### config.mk
export PLATFORM = asap7
export DESIGN_NAME = head_east_driver
export DESIGN_NICKNAME = d
export VERILOG_FILES = /design/src/rtl/head_east_driver.sv
export SDC_FILE = /design/constraint.sdc
export NUM_CORES = 1
export LEC_CHECK = 0
export BUFFER_PORTS_ARGS = -buffer_cell BUFx2_ASAP7_75t_R
export CAP_MARGIN = 20
export CORE_AREA = 1 1 26.6 19.2
export CORNER = BC
export DETAILED_ROUTE_END_ITERATION = 10
export DIE_AREA = 0 0 27.6 20.2
export GPL_ROUTABILITY_DRIVEN = 0
export GPL_TIMING_DRIVEN = 0
export PLACE_DENSITY = 0.69
export SLEW_MARGIN = 5
export SYNTH_ARGS = -nofsm -noshare
export SYNTH_HDL_FRONTEND = slang
export SYNTH_SLANG_ARGS = --single-unit
### constraint.sdc
# times in ps, capacitances in fF
create_clock -name wb_clk_i -period 490 [get_ports wb_clk_i]
set_input_delay 24.5 -clock wb_clk_i [delete_from_list [all_inputs] [get_ports wb_clk_i]]
set_output_delay 24.5 -clock wb_clk_i [all_outputs]
set_load 3 [all_outputs]
### src/rtl/head_east_driver.sv
// Streams queued 32-bit words onto the IMPACT head East bus with a programmable hold time and idle gap.
// Optional feature macro: EAST_PARITY_EN adds the registered odd-parity output east_par.
module head_east_driver #(
   parameter int          DEPTH     = 8,
   parameter logic [31:0] IDLE_WORD = 32'h0000_0000,
   parameter int          CNT_W     = 16
) (
   input  logic                     wb_clk_i,
   input  logic                     wb_rst_i,
   input  logic                     enable,
   input  logic                     flush,
   input  logic [7:0]               hold_cycles,
   input  logic [7:0]               gap_cycles,
   input  logic                     wr_valid,
   input  logic [31:0]              wr_data,
   output logic                     wr_ready,
   output logic [31:0]              east_o,
   output logic                     east_strobe,
   output logic                     busy,
   output logic [$clog2(DEPTH):0]   fifo_level,
   output logic [CNT_W-1:0]         words_sent
`ifdef EAST_PARITY_EN
   ,
   output logic                     east_par
`endif
);

   localparam int AW = $clog2(DEPTH);
   localparam int LW = AW + 1;

   typedef enum logic [1:0] {IDLE, HOLD, GAP} state_t;

   state_t        state, state_n;
   logic [31:0]   mem [DEPTH];
   logic [AW-1:0] wr_ptr, rd_ptr;
   logic [LW-1:0] count;
   logic [7:0]    hold_cnt, hold_cnt_n;
   logic [7:0]    gap_lat, gap_lat_n;
   logic [7:0]    gap_cnt, gap_cnt_n;
   logic [31:0]   east_n;
   logic          full, empty, push, pop, launch_ok, try_launch;

   assign full       = (count == LW'(DEPTH));
   assign empty      = (count == '0);
   assign wr_ready   = !full && !flush;
   assign push       = wr_valid && wr_ready;
   assign launch_ok  = enable && !empty && !flush;
   assign fifo_level = count;

   always_ff @(posedge wb_clk_i) begin
      if (push) mem[wr_ptr] <= wr_data;
   end

   // Flush clears the queue but leaves the word already on the bus alone.
   always_ff @(posedge wb_clk_i or posedge wb_rst_i) begin
      if (wb_rst_i) begin
         wr_ptr <= '0;
         rd_ptr <= '0;
         count  <= '0;
      end else if (flush) begin
         wr_ptr <= '0;
         rd_ptr <= '0;
         count  <= '0;
      end else begin
         if (push) wr_ptr <= wr_ptr + AW'(1);
         if (pop)  rd_ptr <= rd_ptr + AW'(1);
         count <= count + LW'(push) - LW'(pop);
      end
   end

   always_comb begin
      state_n    = state;
      hold_cnt_n = hold_cnt;
      gap_lat_n  = gap_lat;
      gap_cnt_n  = gap_cnt;
      east_n     = east_o;
      pop        = 1'b0;
      try_launch = 1'b0;
      case (state)
         IDLE: try_launch = 1'b1;
         HOLD: begin
            if (hold_cnt != 8'd0) begin
               hold_cnt_n = hold_cnt - 8'd1;
            end else if (gap_lat != 8'd0) begin
               state_n   = GAP;
               gap_cnt_n = gap_lat;
               east_n    = IDLE_WORD;
            end else begin
               try_launch = 1'b1;
            end
         end
         GAP: begin
            if (gap_cnt > 8'd1) gap_cnt_n = gap_cnt - 8'd1;
            else                try_launch = 1'b1;
         end
         default: try_launch = 1'b1;
      endcase
      // Every end-of-word/gap path funnels through the same launch check, so back-to-back words share one code path.
      if (try_launch) begin
         state_n = IDLE;
         east_n  = IDLE_WORD;
         if (launch_ok) begin
            pop        = 1'b1;
            state_n    = HOLD;
            east_n     = mem[rd_ptr];
            hold_cnt_n = hold_cycles;
            gap_lat_n  = gap_cycles;
         end
      end
   end

   always_ff @(posedge wb_clk_i or posedge wb_rst_i) begin
      if (wb_rst_i) begin
         state       <= IDLE;
         hold_cnt    <= '0;
         gap_lat     <= '0;
         gap_cnt     <= '0;
         east_o      <= IDLE_WORD;
         east_strobe <= 1'b0;
         busy        <= 1'b0;
         words_sent  <= '0;
`ifdef EAST_PARITY_EN
         east_par    <= ~^IDLE_WORD;
`endif
      end else begin
         state       <= state_n;
         hold_cnt    <= hold_cnt_n;
         gap_lat     <= gap_lat_n;
         gap_cnt     <= gap_cnt_n;
         east_o      <= east_n;
         east_strobe <= pop;
         busy        <= (state_n != IDLE);
         words_sent  <= words_sent + CNT_W'(pop);
`ifdef EAST_PARITY_EN
         east_par    <= ~^east_n;
`endif
      end
   end

endmodule

* Word-level counts from Yosys, hierarchy flattened *
Memory sizes are Yosys's and may differ from the RTL's.
Index checks and enable logic that the tools add are counted.

cells by class
  $add $sub $neg = 7
  $lt $le $gt $ge = 1
  equal/unequal tests = 7
  multiplexer cells = 31
  reductions and logical operators = 19

operators with widths
  cell                                                                  number
  32-bit 2-to-1 mux                                                     5
  8-bit 2-to-1 mux                                                      7
  16-bit by 1-bit adder with 16-bit output                              1
  8-bit one-hot mux with 2 select lines                                 1
  8-bit nonzero test                                                    2
  8-bit by 1-bit subtractor with 8-bit output, second input constant    2
  3-bit 2-to-1 mux                                                      4
  2-bit nonzero test                                                    6
  8-bit by 1-bit > comparator with 1-bit output, second input constant  1
  1-bit 2-to-1 mux                                                      8
  2-bit 2-to-1 mux                                                      4
  2-bit inequality test, second input constant                          4
  3-bit by 1-bit adder with 3-bit output, second input constant         2
  4-bit by 1-bit adder with 4-bit output                                1
  4-bit == test, second input constant                                  1
  1-bit logical AND                                                     4
  4-bit logical NOT                                                     1
  4-bit 2-to-1 mux                                                      1
  4-bit AND reduction                                                   1
  4-bit by 1-bit subtractor with 4-bit output                           1
  1-bit logical NOT                                                     3
  3-bit AND reduction                                                   1
  2-bit by 1-bit == test with 1-bit output, second input constant       1
  2-bit == test, second input constant                                  1
  2 further kinds                                                       2

word-level totals
  register bits after elaboration = 86
  bits in writable memories = 256
  input bits = 53
  output and inout port bits = 55
  logic and storage cells = 77
  memories kept = 1

memories
  memory  words  width  read ports  clocked after Yosys merged registers in  wr ports  line  source
  mem     8      32     1           0                                        1         34    logic [31:0] mem [DEPTH];

* Longest topological paths before layout *
Gate-level depths: netlist (run 1).

  depth after elaboration = 8
  depth in mapped cells = 10
  mapped depth without buffers = 9

* Worst setup path after synthesis (run 1) *
No wires, ideal clock.

  path kind = reg2reg
  start point = register count[0], in the netlist fifo_level[0]
  end point = register count[2], in the netlist fifo_level[2]
  setup time = 14.7 ps
  data arrival time = 269.3 ps
  required time = 475.3 ps
  slack = 206.0 ps
  stages on the path, launching flop included = 10
  path buffers = 0
  clock period less this slack = 284.0 ps
  cells stage by stage = DFFASRHQNx1 > AND4x1 > OR3x1 > OR5x1 > AO21x1 > AO21x1 > FAx1 > XNOR2x2 > XNOR2x2 > AND2x2

between the ends
  word-level cells in the longest chain between the ends = 8
  elaborated cells on any way between the ends = 13
  classes of those cells = add/sub (2); eq/ne (1); mux (3); reduce/logical (7)

ends and longest elaborated chain
  what                                                                            line  source
  start: declaration                                                              36    logic [LW-1:0] count;
  start signal: assignment                                                        67    count <= count + LW'(push) - LW'(pop);
  branches (longest 6 deep; another with 4-bit by 1-bit adder with 4-bit output)  -
  4-bit by 1-bit subtractor with 4-bit output *                                   67
  4-bit 2-to-1 mux *                                                              60    end else if (flush) begin

Mark *: on every way between the ends.
A chain may end at the register's enable or synchronous reset.

* Worst setup path after layout (run 1) *
  start point = register gap_cnt[4]
  end point = register count[2], in the netlist fifo_level[2]

between the ends
  word-level cells in the longest chain between the ends = 6

ends and longest elaborated chain
  what                                           line  source
  start: declaration                             39    logic [7:0] gap_cnt, gap_cnt_n;
  start signal: assignment                       129   gap_cnt <= gap_cnt_n;
  8-bit by 1-bit > comparator with 1-bit output  93    if (gap_cnt > 8'd1) gap_cnt_n = gap_cnt - 8'd1;
  1-bit 2-to-1 mux                               93
  1-bit one-hot mux with 2 select lines          79    case (state)
  1-bit 2-to-1 mux                               99    if (try_launch) begin
  4-bit by 1-bit subtractor with 4-bit output    67
  4-bit 2-to-1 mux                               60

Every way passes these cells.

==> results of run 1 <==
==> sequential cells by signal, indices dropped and copies added (netlist names), 4 cells and up <==
signal / count
words_sent: 16
mem: 256
gap_cnt: 8
east_o: 32
fifo_level: 4
hold_cnt: 8
gap_lat: 8
==> layout make-up <==
type                       instances  area [µm²]
buffer                           121        9.20
timing repair buffer             245        18.4
tap                              168        4.90
fill                            2435         200
clock buffer                      29        7.36
clock inverter                     3       0.525
tie                               86        3.76
sequential                       342         107
multi-input combinational       1056         101
inverter                         207        9.10
==> power groups by stage <==
stage | logic, mW | clock network (mW) | registers (mW)
2_1_floorplan | 1.00 | 0 | 1.68
3_3_place_gp | 1.18 | 0 | 1.70
3_5_place_dp | 1.19 | 0 | 1.70
6_report | 1.26 | 0.800 | 1.67
4_1_cts | 1.25 | 0.800 | 1.67
5_1_grt | 1.31 | 0.827 | 1.69
==> cells by family after synthesis <==
group           Yosys count
compound gates          485
xor+xnor                 18
fa+ha+maj                 1
buf+inv                 328
flops                   342
other cells               1
simple gates            552
==> worst register-to-register path, delay by kind of cell, from the launching register on <==
family	cells	stage delay, ps
adders and majority gates	1	19
and+or+nand+nor	3	89
xor gates and xnor gates	2	49
DFF	1	54
AOI/OAI and AO/OA	3	85
==> routing by layer <==
metal  GRT usage, %  up-vias  wire length (µm)
M4             2.37      121               698
M2             32.0     9391              2290
M7                0        -                 0
M1                -     6319                 -
M5             1.71        3               123
M3             22.6     1271              2570
M6                0        0                 2
==> synth_stat cells (3+ instances only) <==
library cell  count  area share, %
INVx1           205            4.0
OAI22x1           5           0.32
OR5x1             4           0.21
AND3x1           20           0.77
AND2x2           18           0.69
DFFHQNx1        256             33
AND4x1            8           0.36
OR2x2             5           0.19
DFFASRHQNx1      86             14
BUFx2           111            3.6
AOI21x1           7           0.36
OA21x2           31            1.4
XNOR2x2          16            1.1
BUFx6f            4           0.26
NOR2x1          255            9.8
OR4x1             7           0.31
NAND3x1           3           0.21
OAI21x1           5           0.26
NOR3x1            3           0.21
OA211x2         132            6.8
NAND2x1         149            5.7
AO21x1          267             10
OR3x1            77            3.0
BUFx3             6           0.23
AO32x1           32            1.6
==> path summary, 6_finish.rpt <==
kind	end	slack [ps]	cells past startpoint
max in group asynchronous	east_o[19]	395	7
worst max-delay path	fifo_level[2]	178	9
worst max register to register	fifo_level[2]	178	9
min in group asynchronous	east_o[12]	4	5
worst min-delay path	mem[2][7]	1	4
worst min register to register	gap_cnt[3]	41	1
==> stage by stage <==
stage / setup WS (ps) / hold slack, ps / cell area, µm²
final: 178 / 1.31 / 262
after global placement: 189 / 39.3 / 243
after floorplan: 206 / 25.1 / 231
after global routing: 172 / 0.586 / 262
after detailed placement: 187 / 39.0 / 244
after CTS: 180 / 0.0460 / 262
==> repair_timing <==
item                      CTS  global route
setup buffers               0             0
hold endpoints to repair  297             4
hold buffers              135             2
==> flow_summary.toml, run 1 <==
[outcome]
run_status = "finished, final reports clean"

[sta]
max_freq_mhz = 3200
setup_viol = 0
min_period_ps = 312
slew_headroom_pct = 74.6
grt_setup_unrepaired = "no"
maxSlewViolCount = 0
tns_ps = 0
period_share_pct = 63.7
worst_slew_pin_slew_ps = 81.1
fin_skew_ps = 7.79
final_hold_viol_count = 0

[critical_path]
crit_type = "flop to flop"
path_cells = "AND4x1 -> AOI211x1 -> OR3x1 -> AO21x1 -> AO21x1 -> FAx1 -> XNOR2x2 -> XNOR2x2 -> AND2x2"
startpoint_type = "flop"
worstReg2RegStart = "gap_cnt[4]"
path_max_fanout = 7
slowest_stage = "DFFASRHQNx1"
crit_family = "simple AND/OR/NAND/NOR gates"
crit_buf_inv = 0
setup.worst_path.start = "gap_cnt[4]"
crit_path_end_kind = "flop"
worst-endpoint-arrival_ps = 365
required_ps = 543
critPathMaxStageDelay_ps = 54

[route]
wirelength_um = 5690
drt_iter0_drc = 501
detail_route.wl_per_cell_um = 2.52
drc_errors = 0
first_pass_iters = 4
via_per_inst = 7.58
ant_nets = 0
via_count = 17100

[die]
num_rows = 67
ioPinCount = 108
start_util_pct = 49.1
fp.dieW_um = 27.6
die_y_um = 20.2
die-area_um2 = 558
core-area_um2 = 462

[clocking]
cts_made_buffers = 18
cts_tree = "done"
cts_resized = 0
htreeDepth = 1
clk_latency_ps = 70
clock_sinks = 342
clock_path_buffers = 3
clk_pin_slew_ps = 19
cts-root-buf = "BUFx8"

[pwr]
swShare_pct = 32.3
clkPwrFrac_pct = 21.4
p_sw_mw = 1.20
power_frac_comb_pct = 33.8
cellLeakagePower_nw = 157
irDropWorstVdd_mv = 4.65
intPower_mw = 2.53
power_mw = 3.73
seq_power_share_pct = 44.8
p_per_area_nw_per_um2 = 14300

[logic_synthesis]
synth_area_um2 = 227
ys.flop_type = "DFFHQNx1"
synth-xor-area-share_pct = 1.29
synth_simple_gate_area_share_pct = 21.7
synth.distinct_cells = 35
synthCells = 1727
avgSynthCellArea_um2 = 0.131
synth-seq-cells = 342
synth_seq_area_share_pct = 47.3
yosys.area_share.adder_pct = 0.0900
async_flop_share_pct = 25.1
synth_comb_area_leader = "simple AND/OR/NAND/NOR gates"
synth-compound-area-share_pct = 21.5
synth.yosys.warnings = 1

[placement]
dpl.cell_count = 2088
io_buffers = 106
dpl.hpwl_um = 3900

[min_path]
hp-start = "wr_data[7]"
min_path_type = "input port to flop"

[cells_and_area]
fin_nets = 2131
finalNonFillerCells = 2257
final_common_cell = "BUFx2"
area_growth_pct = 15.4
layout_common_cells = "BUFx2 (357), AO21x1 (267), DFFHQNx1 (256)"
antennaDiodeCount = 0
drive_gt1_share_pct = 29.0
final_util_pct = 56.6

[global_route]
overflow = 0
grt_pass1_vias = 15000
grt_pass1_wl_um = 8440
globalRouteTotalUtil_pct = 12.0
grt_max_degree = 35

[run]
maxCapViolations = 0
Note: power is estimated with default switching activity, not from simulation.
==> inputs of run 2 (changes only) <==
--- a/config.mk
+++ b/config.mk
@@ -5,6 +5,7 @@
 export SDC_FILE = /design/constraint.sdc
 export NUM_CORES = 1
 export LEC_CHECK = 0
+export ABC_AREA = 1
 export BUFFER_PORTS_ARGS = -buffer_cell BUFx2_ASAP7_75t_R
 export CAP_MARGIN = 20
 export CORE_AREA = 1 1 26.6 19.2
@@ -13,7 +14,7 @@
 export DIE_AREA = 0 0 27.6 20.2
 export GPL_ROUTABILITY_DRIVEN = 0
 export GPL_TIMING_DRIVEN = 0
-export PLACE_DENSITY = 0.69
+export PLACE_DENSITY = 0.72
 export SLEW_MARGIN = 5
 export SYNTH_ARGS = -nofsm -noshare
 export SYNTH_HDL_FRONTEND = slang
==> constraint.sdc (replaced) <==
# times in ps, capacitances in fF
create_clock -name wb_clk_i -period 280 [get_ports wb_clk_i]
set_input_delay 14 -clock wb_clk_i [delete_from_list [all_inputs] [get_ports wb_clk_i]]
set_output_delay 14 -clock wb_clk_i [all_outputs]
set_load 3 [all_outputs]
==> flow_summary.toml, run 2 <==
[outcome]
run_status = "finished, final reports clean"

[sta]
min_period_ps = 275
worst_slew_pin_slew_ps = 88.7
slew_headroom_pct = 72.3
period_share_pct = 98.1
maxSlewViolCount = 0
setup_viol = 0
fin_skew_ps = 7.45
setup_ws_ps = 5.27
hold_slack_ps = 2.13
max_freq_mhz = 3640
final_hold_viol_count = 0

[route]
wirelength_m2_um = 2210
via_count = 17400
via_per_inst = 7.55
m4_length_um = 763
ant_nets = 0
drt_iter0_drc = 356
wirelength_um = 5790
detail_route.wl_per_cell_um = 2.52
wl_m3_um = 2700
drc_errors = 0
first_pass_iters = 4

[die]
core-area_um2 = 462
num_rows = 67
start_util_pct = 49.2
die_y_um = 20.2
fp.dieW_um = 27.6
die-area_um2 = 558
ioPinCount = 108

[global_route]
grt_busiest_layer = "M2"
grt_pass1_vias = 15400
grtUsagem4_pct = 3.19
overflow = 0
globalRouteTotalUtil_pct = 12.2
m2_usage_pct = 31.0
use_m3_pct = 24.1
grt_pass1_wl_um = 8550
grt_max_degree = 39

[clocking]
cts-root-buf = "BUFx8"
clk_pin_slew_ps = 21
clock_sinks = 342
cts_tree = "done"
cts_made_buffers = 18
clk_latency_ps = 69
htreeDepth = 1
clock_path_buffers = 3

[pwr]
p_sw_mw = 2.24
swShare_pct = 32.3
power_frac_comb_pct = 37.2
intPower_mw = 4.71
p_per_area_nw_per_um2 = 26000
seq_power_share_pct = 43.1
cellLeakagePower_nw = 166
power_mw = 6.95
irDropWorstVdd_mv = 8.19
clkPwrFrac_pct = 19.7

[cells_and_area]
regMostFlops = "mem"
largest_reg_flops = 256
largest_registers = "mem (256), east_o (32), words_sent (16)"
drive_gt1_share_pct = 37.0
regArea_um2 = 107
multi_input_area_um2 = 103
fin_nets = 2173
final_common_cell = "BUFx2"
area_growth_pct = 17.8
layout_common_cells = "BUFx2 (399), NAND2x1 (285), DFFHQNx1 (256)"
design_area_um2 = 268
antennaDiodeCount = 0
finalNonFillerCells = 2299
fillers = 2400

[logic_synthesis]
synthCells = 1692
synth.most_common_cell = "NAND2x1"
synth-seq-cells = 342
synth-xor-area-share_pct = 1.06
synth_top_cells_by_area = "DFFHQNx1 (33%), DFFASRHQNx1 (14%), NAND2x1 (11%)"
yosys.area_share.adder_pct = 0.0898
async_flop_share_pct = 25.1
synth_area_um2 = 227
synth-compound-area-share_pct = 25.7
synth.distinct_cells = 37
yosys.area.top_type = "DFFHQNx1"
synth_comb_area_leader = "compound AO/OA/AOI/OAI gates"
synth.yosys.warnings = 1
ys.flop_type = "DFFHQNx1"
synthTopCellsByCount = "NAND2x1 (285), DFFHQNx1 (256), AO21x1 (239)"
avgSynthCellArea_um2 = 0.134
synth_top_area_share_pct = 32.8
synth_seq_area_share_pct = 47.2
synth_simple_gate_area_share_pct = 18.6

[placement]
dpl.hpwl_um = 3900
dpl.cell_count = 2054
io_buffers = 107
dpl-instance-area_um2 = 244
pre_cts_ws_ps = 5.24

[critical_path]
crit_path_end_kind = "flop"
worst-endpoint-arrival_ps = 326
required_ps = 331
startpoint_type = "flop"
path_max_fanout = 4
crit_type = "flop to flop"

[min_path]
min_path_type = "input port to flop"

[run]
maxCapViolations = 0
[run 2: layout make-up]
| type | instances | share of cell area [%] |
|---|---|---|
| tie cells | 86 | 1.40 |
| clock inverters | 7 | 0.299 |
| multi-input cells | 1055 | 38.6 |
| repair buffers | 322 | 9.00 |
| well taps | 168 | 1.83 |
| clock buffers | 25 | 2.56 |
| plain buffers | 106 | 3.16 |
| flip-flops and latches | 342 | 40.0 |
| inverters | 188 | 3.11 |
[run 2: what timing repair did]
action,4_1_cts,5_1_grt
gates resized for setup,0,1
hold buffers,203,1
setup buffers,3,6
pin swaps,1,0
endpoints found under the setup margin,1,2
endpoints found under the hold margin,330,2
[run 2: power groups by stage]
| stage | clock (mW) | sequential (mW) | combinational [mW] |
|---|---|---|---|
| after floorplan | 0 | 3.02 | 2.01 |
| after global placement | 0 | 3.06 | 2.34 |
| after detailed placement | 0 | 3.06 | 2.36 |
| after CTS | 1.37 | 3.00 | 2.54 |
| after global routing | 1.42 | 3.02 | 2.69 |
| final | 1.37 | 2.99 | 2.59 |
[run 2: worst max-delay path, stage by stage (launching register included)]
cell and delay [ps]:
DFFASRHQNx1 54, NAND2x1 15, NOR2x1 16, INVx1 12
NOR2x1 14, NAND2x1 12, AOI21x1 22, NAND2x1 23
AO21x1 21, FAx1 20, NAND2x1 14, AND2x2 15
OA21x2 15
[run 2: metal layers]
layer	part of all wire [%]	vias up
M7	0	-
M4	13	148
M1	-	6291
M5	2.0	0
M2	38	9644
M6	0	0
M3	47	1268
[run 2: metrics by stage]
step	utilization [%]	setup TNS (ps)
final	58.0	0
after global routing	58.0	-1.23
after CTS	57.8	0
after detailed placement	52.9	0
after global placement	52.8	0
after floorplan	-	0
[run 2: cells by family (layout without fill, tap and decap cells)]
group	count (synthesis)	count (layout)
AND/OR/NAND/NOR	458	458
AO/OA/AOI/OAI	581	581
XOR/XNOR	15	15
other	1	86
adder cells (fa/ha/maj)	1	1
flip-flops	342	342
buffers and inverters	294	648
[run 2: path summary, 6_finish.rpt]
kind	from	to	slack (ps)	depth (start not counted)
min in group asynchronous	wb_rst_i	east_o[12]	10	7
worst max-delay path	gap_lat[4]	fifo_level[2]	5	12
worst min register to register	gap_cnt[5]	gap_cnt[5]	39	1
worst max register to register	gap_lat[4]	fifo_level[2]	5	12
worst min-delay path	wr_data[10]	mem[1][10]	2	5
max in group asynchronous	wb_rst_i	east_o[30]	195	8
==> inputs of run 3 (changes only) <==
--- a/config.mk
+++ b/config.mk
@@ -14,8 +14,9 @@
 export DIE_AREA = 0 0 27.6 20.2
 export GPL_ROUTABILITY_DRIVEN = 0
 export GPL_TIMING_DRIVEN = 0
-export PLACE_DENSITY = 0.72
+export PLACE_DENSITY = 0.7
 export SLEW_MARGIN = 5
 export SYNTH_ARGS = -nofsm -noshare
 export SYNTH_HDL_FRONTEND = slang
 export SYNTH_SLANG_ARGS = --single-unit
+export TNS_END_PERCENT = 5
==> constraint.sdc (replaced) <==
# times in ps, capacitances in fF
create_clock -name wb_clk_i -period 285 [get_ports wb_clk_i]
set_input_delay 14.25 -clock wb_clk_i [delete_from_list [all_inputs] [get_ports wb_clk_i]]
set_output_delay 14.25 -clock wb_clk_i [all_outputs]
set_load 3 [all_outputs]
==> flow_summary.toml, run 3 (synthesized netlist as in run 2, its figures left out) <==
[run]
maxCapViolations = 0

[route]
drc_errors = 0
first_pass_iters = 4
m4_length_um = 788
wl_m3_um = 2620
wirelength_um = 5790
detail_route.wl_per_cell_um = 2.53
ant_nets = 0
via_count = 17200
wirelength_m2_um = 2230
drt_iter0_drc = 286
via_per_inst = 7.51

[placement]
dpl.cell_count = 2054
io_buffers = 107
dpl.hpwl_um = 3940

[critical_path]
worst-endpoint-arrival_ps = 333
critPathMaxStageDelay_ps = 61
slowest_stage = "DFFASRHQNx1"
crit_family = "simple AND/OR/NAND/NOR gates"
path_cells = "NAND3x2 -> NOR3x1 -> NAND2x1 -> AOI21x1 -> NAND2x1 -> AO21x1 -> FAx1 -> NAND2x1 -> AND2x2 -> OA21x2"
cp.depth = 10
crit_buf_inv = 0
rr_worst_depth = 10
startpoint_type = "flop"
crit_path_end_kind = "flop"
path_max_fanout = 7
required_ps = 337
crit_type = "flop to flop"
cpMostUsedCell = "NAND2x1"

[sta]
maxSlewViolCount = 0
fin_skew_ps = 9.10
period_share_pct = 98.6
setup_viol = 0
max_freq_mhz = 3560
slew_headroom_pct = 74.9
min_period_ps = 281
final_hold_viol_count = 0
worst_slew_pin_slew_ps = 80.4

[global_route]
grt_pass1_vias = 15400
globalRouteTotalUtil_pct = 12.3
grt_max_degree = 40
overflow = 0
grt_pass1_wl_um = 8560

[min_path]
hold_depth = 5
min_path_type = "input port to flop"

[cells_and_area]
largest_reg_flops = 256
area_growth_pct = 17.6
final_util_pct = 57.9
regMostFlops = "mem"
finalNonFillerCells = 2291
fin_nets = 2165
layout_common_cells = "BUFx2 (398), NAND2x1 (285), DFFHQNx1 (256)"
antennaDiodeCount = 0
drive_gt1_share_pct = 36.8
multi_input_area_um2 = 103
final_common_cell = "BUFx2"
fillers = 2431
largest_registers = "mem (256), east_o (32), words_sent (16)"
regArea_um2 = 107

[outcome]
run_status = "finished, final reports clean"

[clocking]
clock_sinks = 342
clk_latency_ps = 70
cts-root-buf = "BUFx8"
clock_path_buffers = 3
clk_pin_slew_ps = 20
cts_made_buffers = 18
htreeDepth = 1
cts_tree = "done"

[pwr]
cellLeakagePower_nw = 166
irDropWorstVdd_mv = 8.19
p_per_area_nw_per_um2 = 25600

[die]
die-area_um2 = 558
num_rows = 67
ioPinCount = 108
fp.dieW_um = 27.6
start_util_pct = 49.2
core-area_um2 = 462
die_y_um = 20.2
[run 3: worst reg2reg max path, stage delays in order (launching register included)]
cell	delay, ps
DFFASRHQNx1	61
NAND3x2	23
NOR3x1	22
NAND2x1	17
AOI21x1	26
NAND2x1	27
AO21x1	22
FAx1	20
NAND2x1	14
AND2x2	15
OA21x2	15
[run 3: area by class of cell]
class / instances / area share, %
tie cells: 86 / 1.41
repair buffers: 314 / 8.76
plain buffers: 106 / 3.17
well taps: 168 / 1.83
clock inverters: 5 / 0.273
clock buffers: 27 / 2.69
flip-flops and latches: 342 / 40.1
multi-input cells: 1055 / 38.6
inverters: 188 / 3.12
[run 3: routing by layer]
metal  vias up  track usage [%]
M7           -                0
M6           0                0
M5           2             1.96
M4         158             3.21
M3        1256             23.5
M2        9522             31.4
M1        6274                -
[run 3: per-stage QoR]
step                hold slack [ps]  total power, mW  setup slack, ps  cell area, µm²  TNS (ps)
finish                         2.14             6.85             4.10             267         0
global route                   1.76             7.01           -0.905             267    -0.905
global placement               29.2             5.30             12.1             244         0
detailed placement             26.1             5.32             11.4             244         0
CTS                            1.72             6.83             3.05             267         0
floorplan                      16.7             4.94             30.5             231         0
[run 3: worst paths after layout]
path                            slack [ps]         from        endpoint
worst min-delay path                     2  wr_data[17]      mem[0][17]
max in group asynchronous              205     wb_rst_i  words_sent[12]
worst max register to register           4  hold_cnt[0]   fifo_level[2]
worst max-delay path                     4  hold_cnt[0]   fifo_level[2]
worst min register to register          39   gap_cnt[5]      gap_cnt[5]
min in group asynchronous                7     wb_rst_i      gap_cnt[1]
[run 3: report_power, final]
group / total (mW) / internal (mW) / switching (mW)
Clock: 1.38 / 0.721 / 0.655
Sequential: 2.95 / 2.57 / 0.376
Combinational: 2.53 / 1.36 / 1.17
[run 3: repair_timing]
action	CTS	global route
hold endpoints to repair	329	0
endpoints found under the setup margin	0	1
setup buffers	0	2
hold buffers	203	0
resized for setup	0	1
